`config.mk`:
```
export PLATFORM = asap7
export DESIGN_NAME = pipeline_hazard_ctrl_flat
export DESIGN_NICKNAME = d
export VERILOG_FILES = /design/src/rtl/pipeline_hazard_ctrl_if.sv /design/src/rtl/pipeline_hazard_ctrl.sv /design/src/flat_wrapper.sv
export SDC_FILE = /design/constraint.sdc
export NUM_CORES = 1
export LEC_CHECK = 0
export BUFFER_PORTS_ARGS = -buffer_cell BUFx2_ASAP7_75t_R
export CAP_MARGIN = 20
export CORE_AREA = 1 1 5.1 5.3
export CORNER = WC
export DETAILED_ROUTE_END_ITERATION = 10
export DIE_AREA = 0 0 6.1 6.3
export PLACE_DENSITY_LB_ADDON = 0.08
export SYNTH_ARGS = -nofsm -noshare
export SYNTH_HDL_FRONTEND = slang
export SYNTH_SLANG_ARGS = --single-unit
```
`constraint.sdc`:
```
# times in ps, capacitances in fF
create_clock -name clk -period 410 [get_ports clk]
set_clock_uncertainty 5 [all_clocks]
set_input_delay 61.5 -clock clk [delete_from_list [all_inputs] [get_ports clk]]
set_output_delay 61.5 -clock clk [all_outputs]
set_load 0.5 [all_outputs]
```
`src/rtl/pipeline_hazard_ctrl_if.sv`:
```
// Signal bundle between the pipeline datapath and the hazard controller.
// The datapath (master) supplies hazard sources; the controller (slave) returns stage enables.
interface pipeline_hazard_ctrl_if;
  logic [2:0] id_rs;
  logic [2:0] id_rt;
  logic       id_uses_rs;
  logic       id_uses_rt;
  logic       ex_mem_read;
  logic       ex_reg_write;
  logic [2:0] ex_rd;
  logic       mem_branch_taken;
  logic       ext_hold;
  logic       pc_write;
  logic       ifid_write;
  logic       ifid_flush;
  logic       idex_bubble;
  logic       exmem_flush;
  logic [1:0] ctrl_state;

  // Controls are level enables sampled by the pipeline registers on every rising clk edge;
  // there is no valid/ready exchange, a 0 on a write enable simply holds that register.
  modport master (
    output id_rs, id_rt, id_uses_rs, id_uses_rt, ex_mem_read, ex_reg_write, ex_rd,
           mem_branch_taken, ext_hold,
    input  pc_write, ifid_write, ifid_flush, idex_bubble, exmem_flush, ctrl_state
  );

  modport slave (
    input  id_rs, id_rt, id_uses_rs, id_uses_rt, ex_mem_read, ex_reg_write, ex_rd,
           mem_branch_taken, ext_hold,
    output pc_write, ifid_write, ifid_flush, idex_bubble, exmem_flush, ctrl_state
  );
endinterface

```
`src/rtl/pipeline_hazard_ctrl.sv`:
```
// Stall/flush sequencer for the 5-stage pipeline: load-use bubbles, branch flushes, memory holds.
// Optional saturating performance counters are enabled with the HAZARD_PERF_CNT_EN macro.
module pipeline_hazard_ctrl #(
  parameter int FLUSH_CYCLES = 1,
  parameter bit R0_ZERO      = 1'b1
) (
  input  logic clk,
  input  logic rst,
  pipeline_hazard_ctrl_if.slave hz
`ifdef HAZARD_PERF_CNT_EN
  ,
  output logic [15:0] stall_cnt,
  output logic [15:0] flush_cnt,
  output logic [15:0] hold_cnt
`endif
);

  typedef enum logic [1:0] {
    RUN    = 2'd0,
    LSTALL = 2'd1,
    FLUSH  = 2'd2,
    HOLD   = 2'd3
  } ctrl_state_e;

  localparam logic [2:0] FLUSH_RELOAD = 3'(FLUSH_CYCLES - 1);

  ctrl_state_e state_q, state_d;
  logic [2:0]  cnt_q, cnt_d;
  logic        lu;
  logic        lu_stall;
  logic        br_take;
  logic        pc_write, ifid_write, ifid_flush, idex_bubble, exmem_flush;

  always_comb begin
    lu = hz.ex_mem_read && hz.ex_reg_write &&
         ((hz.id_uses_rs && (hz.id_rs == hz.ex_rd)) ||
          (hz.id_uses_rt && (hz.id_rt == hz.ex_rd))) &&
         (!R0_ZERO || (hz.ex_rd != 3'd0));
  end

  // Priority chain: reset, branch, in-progress flush, hold, load-use.
  always_comb begin
    state_d     = state_q;
    cnt_d       = cnt_q;
    pc_write    = 1'b1;
    ifid_write  = 1'b1;
    ifid_flush  = 1'b0;
    idex_bubble = 1'b0;
    exmem_flush = 1'b0;
    lu_stall    = 1'b0;
    br_take     = 1'b0;
    if (rst) begin
      pc_write    = 1'b0;
      ifid_write  = 1'b0;
      ifid_flush  = 1'b1;
      idex_bubble = 1'b1;
      exmem_flush = 1'b1;
      state_d     = RUN;
      cnt_d       = 3'd0;
    end else if (hz.mem_branch_taken) begin
      br_take     = 1'b1;
      ifid_flush  = 1'b1;
      idex_bubble = 1'b1;
      exmem_flush = 1'b1;
      if (FLUSH_CYCLES > 1) begin
        state_d = FLUSH;
        cnt_d   = FLUSH_RELOAD;
      end else begin
        state_d = RUN;
        cnt_d   = 3'd0;
      end
    end else if (state_q == FLUSH) begin
      // Younger stages keep getting squashed; EX/MEM already holds valid post-branch work.
      ifid_flush  = 1'b1;
      idex_bubble = 1'b1;
      if (cnt_q <= 3'd1) begin
        state_d = RUN;
        cnt_d   = 3'd0;
      end else begin
        cnt_d = 3'(cnt_q - 3'd1);
      end
    end else if (hz.ext_hold) begin
      pc_write    = 1'b0;
      ifid_write  = 1'b0;
      idex_bubble = 1'b1;
      state_d     = HOLD;
    end else if (lu && (state_q != LSTALL)) begin
      pc_write    = 1'b0;
      ifid_write  = 1'b0;
      idex_bubble = 1'b1;
      lu_stall    = 1'b1;
      state_d     = LSTALL;
    end else begin
      state_d = RUN;
    end
  end

  always_ff @(posedge clk) begin
    if (rst) begin
      state_q <= RUN;
      cnt_q   <= 3'd0;
    end else begin
      state_q <= state_d;
      cnt_q   <= cnt_d;
    end
  end

  assign hz.pc_write    = pc_write;
  assign hz.ifid_write  = ifid_write;
  assign hz.ifid_flush  = ifid_flush;
  assign hz.idex_bubble = idex_bubble;
  assign hz.exmem_flush = exmem_flush;
  assign hz.ctrl_state  = state_q;

`ifdef HAZARD_PERF_CNT_EN
  logic [15:0] stall_cnt_q, stall_cnt_d;
  logic [15:0] flush_cnt_q, flush_cnt_d;
  logic [15:0] hold_cnt_q, hold_cnt_d;

  always_comb begin
    stall_cnt_d = stall_cnt_q;
    flush_cnt_d = flush_cnt_q;
    hold_cnt_d  = hold_cnt_q;
    if (lu_stall && (stall_cnt_q != 16'hFFFF)) stall_cnt_d = stall_cnt_q + 16'd1;
    if (br_take && (flush_cnt_q != 16'hFFFF)) flush_cnt_d = flush_cnt_q + 16'd1;
    if ((state_q == HOLD) && (hold_cnt_q != 16'hFFFF)) hold_cnt_d = hold_cnt_q + 16'd1;
  end

  always_ff @(posedge clk) begin
    if (rst) begin
      stall_cnt_q <= 16'd0;
      flush_cnt_q <= 16'd0;
      hold_cnt_q  <= 16'd0;
    end else begin
      stall_cnt_q <= stall_cnt_d;
      flush_cnt_q <= flush_cnt_d;
      hold_cnt_q  <= hold_cnt_d;
    end
  end

  assign stall_cnt = stall_cnt_q;
  assign flush_cnt = flush_cnt_q;
  assign hold_cnt  = hold_cnt_q;
`else
  logic unused_perf;
  assign unused_perf = lu_stall ^ br_take;
`endif

endmodule

```
`src/flat_wrapper.sv`:
```
// flat-port wrapper written by rule: the top's interface ports become plain ports
module pipeline_hazard_ctrl_flat 
#(
  parameter int FLUSH_CYCLES = 1,
  parameter bit R0_ZERO      = 1'b1
)
  (clk, rst, hz_id_rs, hz_id_rt, hz_id_uses_rs, hz_id_uses_rt, hz_ex_mem_read, hz_ex_reg_write, hz_ex_rd, hz_mem_branch_taken, hz_ext_hold, hz_pc_write, hz_ifid_write, hz_ifid_flush, hz_idex_bubble, hz_exmem_flush, hz_ctrl_state);
  pipeline_hazard_ctrl_if hz_i ();
  input  logic clk;
  input  logic rst;
  input wire logic [$bits(hz_i.id_rs)-1:0] hz_id_rs;
  input wire logic [$bits(hz_i.id_rt)-1:0] hz_id_rt;
  input wire logic [$bits(hz_i.id_uses_rs)-1:0] hz_id_uses_rs;
  input wire logic [$bits(hz_i.id_uses_rt)-1:0] hz_id_uses_rt;
  input wire logic [$bits(hz_i.ex_mem_read)-1:0] hz_ex_mem_read;
  input wire logic [$bits(hz_i.ex_reg_write)-1:0] hz_ex_reg_write;
  input wire logic [$bits(hz_i.ex_rd)-1:0] hz_ex_rd;
  input wire logic [$bits(hz_i.mem_branch_taken)-1:0] hz_mem_branch_taken;
  input wire logic [$bits(hz_i.ext_hold)-1:0] hz_ext_hold;
  output wire logic [$bits(hz_i.pc_write)-1:0] hz_pc_write;
  output wire logic [$bits(hz_i.ifid_write)-1:0] hz_ifid_write;
  output wire logic [$bits(hz_i.ifid_flush)-1:0] hz_ifid_flush;
  output wire logic [$bits(hz_i.idex_bubble)-1:0] hz_idex_bubble;
  output wire logic [$bits(hz_i.exmem_flush)-1:0] hz_exmem_flush;
  output wire logic [$bits(hz_i.ctrl_state)-1:0] hz_ctrl_state;
  assign hz_i.id_rs = hz_id_rs;
  assign hz_i.id_rt = hz_id_rt;
  assign hz_i.id_uses_rs = hz_id_uses_rs;
  assign hz_i.id_uses_rt = hz_id_uses_rt;
  assign hz_i.ex_mem_read = hz_ex_mem_read;
  assign hz_i.ex_reg_write = hz_ex_reg_write;
  assign hz_i.ex_rd = hz_ex_rd;
  assign hz_i.mem_branch_taken = hz_mem_branch_taken;
  assign hz_i.ext_hold = hz_ext_hold;
  assign hz_pc_write = hz_i.pc_write;
  assign hz_ifid_write = hz_i.ifid_write;
  assign hz_ifid_flush = hz_i.ifid_flush;
  assign hz_idex_bubble = hz_i.idex_bubble;
  assign hz_exmem_flush = hz_i.exmem_flush;
  assign hz_ctrl_state = hz_i.ctrl_state;
  pipeline_hazard_ctrl #(.FLUSH_CYCLES(FLUSH_CYCLES), .R0_ZERO(R0_ZERO)) u_core (.clk(clk), .rst(rst), .hz(hz_i));
endmodule
```
* Yosys cells after proc, flatten, opt, wreduce, memory -nomap -nowiden
Cells that the tools add are included.
** Cells by class
- Add/sub/neg operators :: 1
- $lt $le $gt $ge :: 1
- Eq/ne operators :: 5
- Muxes and demuxes :: 20
- Reductions and logical operators :: 9
** Operator list (number)
- two-way mux 1 bit :: 16
- == test 3 bit :: 2
- logical AND 1 bit :: 6
- two-way mux 2 bit :: 3
- less-or-equal comparator 3 x 1 -> 1 bit (second input constant) :: 1
- two-way mux 3 bit :: 1
- nonzero test 3 bit :: 1
- subtractor 3 x 1 -> 3 bit (second input constant) :: 1
- == test 2 bit (second input constant) :: 1
- inequality test 2 x 1 -> 1 bit (second input constant) :: 1
- inequality test 2 bit (second input constant) :: 1
- OR reduction 2 bit :: 1
- logical OR 1 bit :: 1
** Word-level totals
- Bits in registers :: 5
- Input port bits :: 17
- Output and inout bits :: 7
- Logic and storage cells :: 38

* Depth between registers and ports, before layout
Gate-level depths: netlist (run 1).
- Word-level depth :: 11
- Gate-level depth with buffers :: 6
- Mapped depth without buffers :: 5

* Least setup slack after synthesis (run 1)
Ideal clock, no wire load.
- Path kind :: input to output
- Start point :: in hz_ex_rd[1]
- End point :: out hz_pc_write
- Arrival time :: 309.8 ps
- Required time :: 343.5 ps
- Slack :: 33.7 ps
- Stages :: 6
- Buffers on the path :: 2
- Path through :: XOR2x2 OR4x1 AO211x2 OA211x2 BUFx6f BUFx2
** Between the ends
- Cells in the longest elaborated chain, start to end :: 11
- Elaborated cells between the ends (all ways) :: 14
- Those cells by class :: eq/ne (2); mux (5); reduce/logical (7)
** RTL lines
- start: declaration :: RTL line flat_wrapper.sv:17 : input wire logic [$bits(hz_i.ex_rd)-1:0] hz_ex_rd;
- == test 3 bit (on tied branches) :: RTL line pipeline_hazard_ctrl.sv:36, pipeline_hazard_ctrl.sv:37
- logical AND 1 bit (on tied branches) :: RTL line pipeline_hazard_ctrl.sv:36, pipeline_hazard_ctrl.sv:37
- logical OR 1 bit :: RTL line pipeline_hazard_ctrl.sv:36 : ((hz.id_uses_rs && (hz.id_rs == hz.ex_rd)) ||
- logical AND 1 bit :: RTL line pipeline_hazard_ctrl.sv:35 : lu = hz.ex_mem_read && hz.ex_reg_write &&
- logical AND 1 bit (*) :: RTL line pipeline_hazard_ctrl.sv:37 : (hz.id_uses_rt && (hz.id_rt == hz.ex_rd))) &&
- logical AND 1 bit (*) :: RTL line pipeline_hazard_ctrl.sv:87 : end else if (lu && (state_q != LSTALL)) begin
- two-way mux 1 bit (*) (5 in a row)
- end: declaration :: RTL line flat_wrapper.sv:20 : output wire logic [$bits(hz_i.pc_write)-1:0] hz_pc_write;
Every way passes the cells marked *; elsewhere a longest branch is shown, timed or not.

* Final worst setup path (run 1)
- Start point :: reg u_core.state_q[0], in the netlist u_core.hz.ctrl_state[0]
- End point :: out hz_ifid_write
** Between the ends
- Cells in the longest elaborated chain, start to end :: 7
- Elaborated cells between the ends (all ways) :: 8
- Those cells by class :: eq/ne (2); mux (5); reduce/logical (1)
** RTL lines
- start: declaration :: RTL line pipeline_hazard_ctrl.sv:27 : ctrl_state_e state_q, state_d;
- start signal: assignment :: RTL line pipeline_hazard_ctrl.sv:103 : state_q <= state_d;
- inequality test 2 x 1 -> 1 bit :: RTL line pipeline_hazard_ctrl.sv:87
- logical AND 1 bit :: RTL line pipeline_hazard_ctrl.sv:87
- two-way mux 1 bit :: RTL line pipeline_hazard_ctrl.sv:87
- two-way mux 1 bit :: RTL line pipeline_hazard_ctrl.sv:82 : end else if (hz.ext_hold) begin
- two-way mux 1 bit (*) :: RTL line pipeline_hazard_ctrl.sv:72 : end else if (state_q == FLUSH) begin
- two-way mux 1 bit (*) :: RTL line pipeline_hazard_ctrl.sv:60 : end else if (hz.mem_branch_taken) begin
- two-way mux 1 bit (*) :: RTL line pipeline_hazard_ctrl.sv:52 : if (rst) begin
- end: declaration :: RTL line flat_wrapper.sv:21 : output wire logic [$bits(hz_i.ifid_write)-1:0] hz_ifid_write;
Marks and branches as above.

==> flow_summary.toml, run 1 <==
[setup_path]
r2r-end = "u_core.cnt_q[1]"
critPathMaxFanout = 3
max_stage_delay_ps = 78
cp.required_ps = 344
crit_slowest_cell = "DFFHQNx1"
critPathKind = "reg -> out"
reg2reg_depth = 4
crit_arrival_ps = 334
r2r_slack_ps = 150
path_cells = "INVx1 > AO221x1 > AO211x2 > OA211x2 > BUFx2"
regToRegStartpoint = "u_core.hz.ctrl_state[1]"
start_kind = "flop"
worstSetupEndpointType = "output port"

[synthesis]
ys_types = 18
syn_inst = 50
syn_nets = 67
synth_area_leaders = "DFFHQNx1 25%, XOR2x2 17%, INVx1 8.3%"
synth_seq_cells = 5
syn_area_um2 = 5.82
syn_area_per_cell_um2 = 0.116
ys_warn_count = 1
yosysSeqAreaShare_pct = 25.1
yosysTopAreaCell = "DFFHQNx1"
yosysTopAreaCellShare_pct = 25.1

[die]
core_area_um2 = 16.4
fp-row-count = 15
initial_core_util_pct = 35.5
die-area_um2 = 38.4
die_w_um = 6.10
die_y_um = 6.30
num_io_pins = 24

[layout]
ff_latch_area_um2 = 1.46
layout-drive-gt1-share_pct = 57.3
multi_input_area_um2 = 3.59
final.fill_count = 101
fin_util_pct = 51.8
final_common_cell = "BUFx2"
syn2layout_area_growth_pct = 46.1
antenna_cells = 0
mostFrequentLayoutCells = "28 x BUFx2, 11 x INVx1, 6 x XOR2x2, 5 x DFFHQNx1, 4 x NOR2x1"
finalInstanceArea_um2 = 8.50
fin_nets = 93

[power_and_ir_drop]
vdd.ir_drop.worst_mv = 1.32
p_total_mw = 0.0330
p_per_area_nw_per_um2 = 3880
p_leak_nw = 94.0

[sta]
tns_ps = 0
whs_ps = 49.3
min_period_ps = 400
rsz0062_at_grt = "true"
max-slew-margin-rel_pct = 76.5
hold_viol = 0
fmax_mhz = 2500
tightest_slew_ps = 75.2
final_max_slew_viol_count = 0
post-route-period-util_pct = 97.7
setup_viol = 0

[route]
drc = 0
wl_m2_um = 44
wire_per_inst_um = 1.11
ant_nets = 0
wl_m3_um = 45
first_pass_iters = 2
routed_wl_um = 117
via_per_inst = 4.76
vias = 500
routed-wl-m4_um = 12
drt-initial-drc-count = 10

[global_routing]
first_global_vias = 531
grt.overflow.total = 0
grt.total_usage_pct = 4.35
grt_pass1_wl_um = 205
grt_max_degree = 7

[clock_network]
clk_path_buf_depth = 2
insertion_delay_ps = 52
cts.clk_slew.worst_paths_ps = 18
numCtsBuffers = 3
cts_htree_levels = 1
postCtsHoldBufs = 0
cts.sinks = 5
cts_tree = "built"
root_buffer = "BUFx2"

[run_status]
status = "completed"

[flow_run]
cap_violations = 0

[min_path]
hold_path_class = "in -> reg"
hold_depth = 2
min-delay-start = "hz_ext_hold"
holdPathEnd = "u_core.hz.ctrl_state[0]"

[placement]
io_buffers = 23
gp_congestion = 0.493
placed_area_um2 = 8.08
dp_hpwl_um = 106
==> where the power goes <==
part / internal [mW] / leakage [nW] / switching (mW) / total, mW
logic: 0.00551 / 77.3 / 0.00346 / 0.00905
registers: 0.0117 / 12.9 / 0.000143 / 0.0118
clock network: 0.00759 / 3.77 / 0.00446 / 0.0121
==> sequential cells by signal (all words and copies together), names as in the netlist <==
| name | flops |
|---|---|
| u_core.cnt_q | 3 |
| u_core.hz.ctrl_state | 2 |
==> stage by stage <==
step / setup slack, ps / std cells
after floorplan: 33.7 / 50
after global placement: 17.2 / 100
after detailed placement: 17.1 / 100
after CTS: 6.87 / 105
after global routing: -3.96 / 105
final: 9.61 / 105
==> kinds of logic (layout without fill, tap and decap cells) <==
logic type / Yosys count / in the layout / synth area share, %
buffers and inverters: 15 / 40 / 14.3
XOR/XNOR: 6 / 6 / 16.5
flip-flops: 5 / 5 / 25.1
AND/OR/NAND/NOR: 13 / 13 / 20.8
AO/OA/AOI/OAI: 11 / 11 / 23.3
==> worst max-delay path by stage <==
stage | depth (start not counted) | from | slack (ps) | endpoint
after global placement | 6 | hz_ex_rd[0] | 17 | hz_ifid_write
after global routing | 5 | u_core.hz.ctrl_state[0] | -4 | hz_ifid_write
after CTS | 5 | u_core.hz.ctrl_state[0] | 7 | hz_ifid_write
after floorplan | 6 | hz_ex_rd[1] | 34 | hz_pc_write
final | 5 | u_core.hz.ctrl_state[0] | 10 | hz_ifid_write
after detailed placement | 6 | hz_ex_rd[0] | 17 | hz_ifid_write
==> cells in the mapped netlist (all sizes together) <==
master / number
AO211: 1
INV: 12
AO21: 1
AND4: 2
DFFHQN: 5
NAND2: 1
OA211: 3
BUF: 3
OR3: 2
OA21: 3
NOR2: 4
OR4: 3
XOR2: 6
AND2: 1
AO221: 1
AOI21: 2
==> worst max-delay path, delay by kind of cell, from the launching register on <==
kind | cells | cell delay, ps
compound gates | 3 | 148
flops | 1 | 78
buf+inv | 2 | 55
==> per-layer routing <==
layer | up-vias | GRT usage, % | part of all wire [%]
M7 | - | 0 | 0
M6 | 0 | 0 | 0
M5 | 0 | 3.48 | 12
M4 | 20 | 3.33 | 10
M3 | 26 | 6.59 | 38
M2 | 241 | 8.60 | 38
M1 | 213 | - | -
==> repair_timing <==
action,4_1_cts,5_1_grt
setup endpoints to repair,2,3
setup buffers,1,0
gates resized for setup,0,1
==> layout make-up <==
| class | instances | area share [%] |
|---|---|---|
| tap | 30 | 10.3 |
| inverter | 12 | 6.35 |
| multi-input combinational | 30 | 42.2 |
| clock buffer | 4 | 3.43 |
| sequential | 5 | 17.2 |
| timing repair buffer | 24 | 20.6 |
Power figures use the tool's default switching activity.
==> run 2, diff against run 1 <==
- CTS_BUF_LIST: default -> BUFx4_ASAP7_75t_R
==> flow_summary.toml, run 2 (synthesized netlist as in run 1, its figures left out) <==
[min_path]
hold_path_class = "in -> reg"
holdPathEnd = "u_core.hz.ctrl_state[0]"
min-delay-start = "hz_ext_hold"
hold_depth = 2

[layout]
mostFrequentLayoutCells = "21 x BUFx2, 10 x INVx1, 6 x XOR2x2, 5 x DFFHQNx1, 4 x BUFx4"
layout-drive-gt1-share_pct = 60.0
fin_nets = 93
multi_input_area_um2 = 3.65
finalInstanceArea_um2 = 8.73
largest_reg_flops = 3
fin_util_pct = 53.2
regMostFlops = "u_core.cnt_q"
final.fill_count = 96
antenna_cells = 0
syn2layout_area_growth_pct = 50.1
ff_latch_area_um2 = 1.46
final_common_cell = "BUFx2"
post_layout_nonfiller_instances = 105

[die]
die-area_um2 = 38.4
initial_core_util_pct = 35.5
num_io_pins = 24
fp-row-count = 15
die_w_um = 6.10
die_y_um = 6.30
core_area_um2 = 16.4

[route]
vias = 493
drt-initial-drc-count = 6
wire_per_inst_um = 1.11
drc = 0
via_per_inst = 4.70
routed_wl_um = 117
ant_nets = 0
wl_m2_um = 42
first_pass_iters = 2
routed-wl-m4_um = 13
wl_m3_um = 47

[setup_path]
cp.required_ps = 344
start_kind = "flop"
r2r_slack_ps = 148
worstSetupEndpointType = "output port"
regToRegStartpoint = "u_core.hz.ctrl_state[0]"
critPathKind = "reg -> out"
r2r-end = "u_core.cnt_q[0]"
critPathMaxFanout = 3
reg2reg_depth = 4
crit_arrival_ps = 344

[sta]
tightest_slew_ps = 75.4
setup_viol = 2
final_max_slew_viol_count = 0
setup_ws_ps = -0.799
fmax_mhz = 2430
tns_ps = -1.59
post-route-period-util_pct = 100
min_period_ps = 411
hold_viol = 0
rsz0062_at_grt = "true"
max-slew-margin-rel_pct = 76.4

[run_status]
status = "finished, violations left"
violations = "setup timing"

[placement]
placed_cells = 100
dp_hpwl_um = 106
io_buffers = 23
gp_congestion = 0.493
placed_area_um2 = 8.08

[clock_network]
root_buffer = "BUFx4"
cts.sinks = 5
cts_tree = "built"
cts_htree_levels = 1
numCtsBuffers = 3
cts.clk_slew.worst_paths_ps = 17
insertion_delay_ps = 64
clk_path_buf_depth = 2
postCtsHoldBufs = 0

[power_and_ir_drop]
p_leak_nw = 100
p_per_area_nw_per_um2 = 4500
p_total_mw = 0.0393
vdd.ir_drop.worst_mv = 1.58

[global_routing]
grt.overflow.total = 0
grt_pass1_wl_um = 209
first_global_vias = 546
grt.total_usage_pct = 4.44
grt_max_degree = 7

[flow_run]
cap_violations = 0
## run 2: cell count changes in the layout (fill, tap and decap cells not counted)
cell    delta
NOR2x1     -1
BUFx4      +4
INVx2      +1
BUFx2      -7
INVx1      -1
BUFx3      +3
NOR2x2     +1
## run 2: final cells by class
cell class | count | area share (%)
clock buffers | 4 | 4.67
inverters | 12 | 6.34
multi-input cells | 30 | 41.7
flip-flops and latches | 5 | 16.7
well taps | 30 | 10.0
repair buffers | 24 | 20.5
## run 2: critical path: stages (launching register included)
cell,delay [ps]
DFFHQNx1,84
BUFx3,40
AO21x1,38
AO211x2,35
OA211x2,54
BUFx3,29
## run 2: what timing repair did
action                     in CTS  in global routing
setup buffers                   1                  0
gates cloned                    0                  0
resized for setup               1                  5
setup endpoints to repair       3                  3
## run 2: worst max path at each step
stage / startpoint / end / slack (ps) / cells past startpoint
floorplan: hz_ex_rd[1] / hz_pc_write / 34 / 6
global placement: hz_ex_rd[0] / hz_ifid_write / 17 / 6
detailed placement: hz_ex_rd[0] / hz_ifid_write / 17 / 6
CTS: u_core.hz.ctrl_state[0] / hz_ifid_write / -4 / 5
global route: u_core.hz.ctrl_state[0] / hz_ifid_write / -11 / 5
finish: u_core.hz.ctrl_state[0] / hz_ifid_write / -0.8 / 5
## run 2: power by group
part           switching, mW  total [mW]  internal (mW)  leakage (nW)
Combinational        0.00355     0.00935        0.00573          80.9
Sequential          0.000169      0.0119         0.0117          12.9
Clock                0.00451      0.0181         0.0135          6.60
## run 2: per-stage QoR
| stage | setup WS [ps] | hold slack [ps] |
|---|---|---|
| floorplan | 33.7 | 73.6 |
| global placement | 17.2 | 85.2 |
| detailed placement | 17.1 | 83.5 |
| CTS | -3.84 | 37.6 |
| global route | -10.9 | 37.6 |
| finish | -0.799 | 37.7 |
## run 2: metal layers
metal | share of wire (%) | GRT usage, % | vias up
M1 | - | - | 213
M2 | 36 | 8.60 | 234
M7 | 0 | 0 | -
M3 | 40 | 6.75 | 27
M5 | 13 | 3.81 | 0
M6 | 0 | 0 | 0
M4 | 11 | 3.33 | 19
==> run 3, diff against run 2 <==
==> constraint.sdc (replaced) <==
# times in ps, capacitances in fF
create_clock -name clk -period 410 [get_ports clk]
set_clock_uncertainty 5 [all_clocks]
set_input_delay 0 -clock clk [delete_from_list [all_inputs] [get_ports clk]]
set_output_delay 0 -clock clk [all_outputs]
set_load 0.5 [all_outputs]
==> flow_summary.toml, run 3 (synthesized netlist as in run 1, its figures left out) <==
[layout]
fin_util_pct = 53.1
mostFrequentLayoutCells = "26 x BUFx2, 11 x INVx1, 6 x XOR2x2, 5 x DFFHQNx1"
syn2layout_area_growth_pct = 49.6
final_common_cell = "BUFx2"
regMostFlops = "u_core.cnt_q"
antenna_cells = 0
layout-drive-gt1-share_pct = 58.4
largest_reg_flops = 3
fin_nets = 95

[die]
initial_core_util_pct = 35.5
die-area_um2 = 38.4
core_area_um2 = 16.4
num_io_pins = 24
die_y_um = 6.30
die_w_um = 6.10
fp-row-count = 15

[placement]
gp_congestion = 0.497
io_buffers = 23
dp_hpwl_um = 103

[power_and_ir_drop]
power_frac_clock_pct = 46.5
sw_frac_of_total_pct = 21.0
pwr-share-comb_pct = 23.2
p_total_mw = 0.0392
p_leak_nw = 96.9
p_sw_mw = 0.00822
p_per_area_nw_per_um2 = 4500
vdd.ir_drop.worst_mv = 1.47
internal_power_mw = 0.0309
p_seq_share_pct = 30.3

[sta]
min_period_ps = 366
setup_viol = 0
hold_viol = 0
final_max_slew_viol_count = 0
tns_ps = 0
max-slew-margin-rel_pct = 77.1
rsz0062_at_grt = "false"
fmax_mhz = 2730
post-route-period-util_pct = 89.3
tightest_slew_ps = 73.2

[setup_path]
regToRegStartpoint = "u_core.hz.ctrl_state[1]"
r2r-end = "u_core.cnt_q[1]"
critPathMaxFanout = 4
start_kind = "flop"
r2r_slack_ps = 145
reg2reg_depth = 4
critPathKind = "reg -> out"
worstSetupEndpointType = "output port"
cp.required_ps = 405
crit_arrival_ps = 361

[clock_network]
cts_tree = "built"
root_buffer = "BUFx4"
cts.clk_slew.worst_paths_ps = 17
cts_htree_levels = 1
postCtsHoldBufs = 3
clk_path_buf_depth = 2
insertion_delay_ps = 64
cts_setup_buffers = 0
numCtsBuffers = 3
post_cts_resized = 0
cts.sinks = 5

[global_routing]
grt.total_usage_pct = 4.33
first_global_vias = 537
grt.overflow.total = 0
grt_max_degree = 7
grt_pass1_wl_um = 201

[min_path]
hold_depth = 3
holdPathEnd = "u_core.hz.ctrl_state[0]"
hold_path_class = "in -> reg"
min-delay-start = "hz_ext_hold"

[route]
via_per_inst = 4.70
first_pass_iters = 2
routed_wl_um = 117
ant_nets = 0
drc = 0
drt-initial-drc-count = 13
wire_per_inst_um = 1.09
vias = 503

[flow_run]
cap_violations = 0

[run_status]
status = "completed"
-- run 3: changes by cell type in the layout (fill, tap and decap cells not counted), sizes merged --
cell,change
BUF,+2
-- run 3: metrics by stage --
step	hold slack (ps)	cell area, µm²	setup slack [ps]	instances
3_3_place_gp	45.5	8.08	116	100
5_1_grt	1.12	8.70	32.3	107
4_1_cts	1.20	8.70	42.6	107
6_report	0.896	8.70	43.9	107
3_5_place_dp	44.4	8.08	114	100
2_1_floorplan	11.0	5.82	97.9	50
-- run 3: worst max-delay path, cell delays in order, from the launching register on --
cell and delay (ps):
DFFHQNx1 88, INVx1 28, AO221x1 58, AO211x2 38, OA211x2 53, BUFx2 31
-- run 3: metal layers --
metal | vias to the layer above | GRT usage [%] | wire length, µm
M5 | 0 | 4.13 | 15
M3 | 28 | 6.75 | 45
M4 | 22 | 3.67 | 14
M6 | 0 | 0 | 0
M1 | 217 | - | -
M7 | - | 0 | 0
M2 | 236 | 7.38 | 41
-- run 3: final cells by class --
cell class,count,area (µm²)
Sequential cell,5,1.46
Fill cell,100,7.70
Timing Repair Buffer,26,1.90
Multi-Input combinational cell,30,3.53
Inverter,12,0.539
Tap cell,30,0.875
Clock buffer,4,0.408
-- run 3: worst max path at each step --
stage,slack [ps],startpoint,end,depth (start not counted)
2_1_floorplan,98,u_core.hz.ctrl_state[0],hz_pc_write,6
3_3_place_gp,116,u_core.hz.ctrl_state[0],hz_ifid_write,5
3_5_place_dp,114,u_core.hz.ctrl_state[0],hz_pc_write,5
4_1_cts,43,u_core.hz.ctrl_state[0],hz_pc_write,5
5_1_grt,32,u_core.hz.ctrl_state[0],hz_pc_write,5
6_report,44,u_core.hz.ctrl_state[0],hz_pc_write,5
-- run 3: power by group through the flow --
| stage | Clock (mW) | Sequential (mW) | Combinational, mW |
|---|---|---|---|
| 2_1_floorplan | 0 | 0.0122 | 0.00556 |
| 3_3_place_gp | 0 | 0.0122 | 0.00880 |
| 3_5_place_dp | 0 | 0.0122 | 0.00879 |
| 4_1_cts | 0.0184 | 0.0119 | 0.00919 |
| 5_1_grt | 0.0191 | 0.0119 | 0.00956 |
| 6_report | 0.0182 | 0.0119 | 0.00908 |
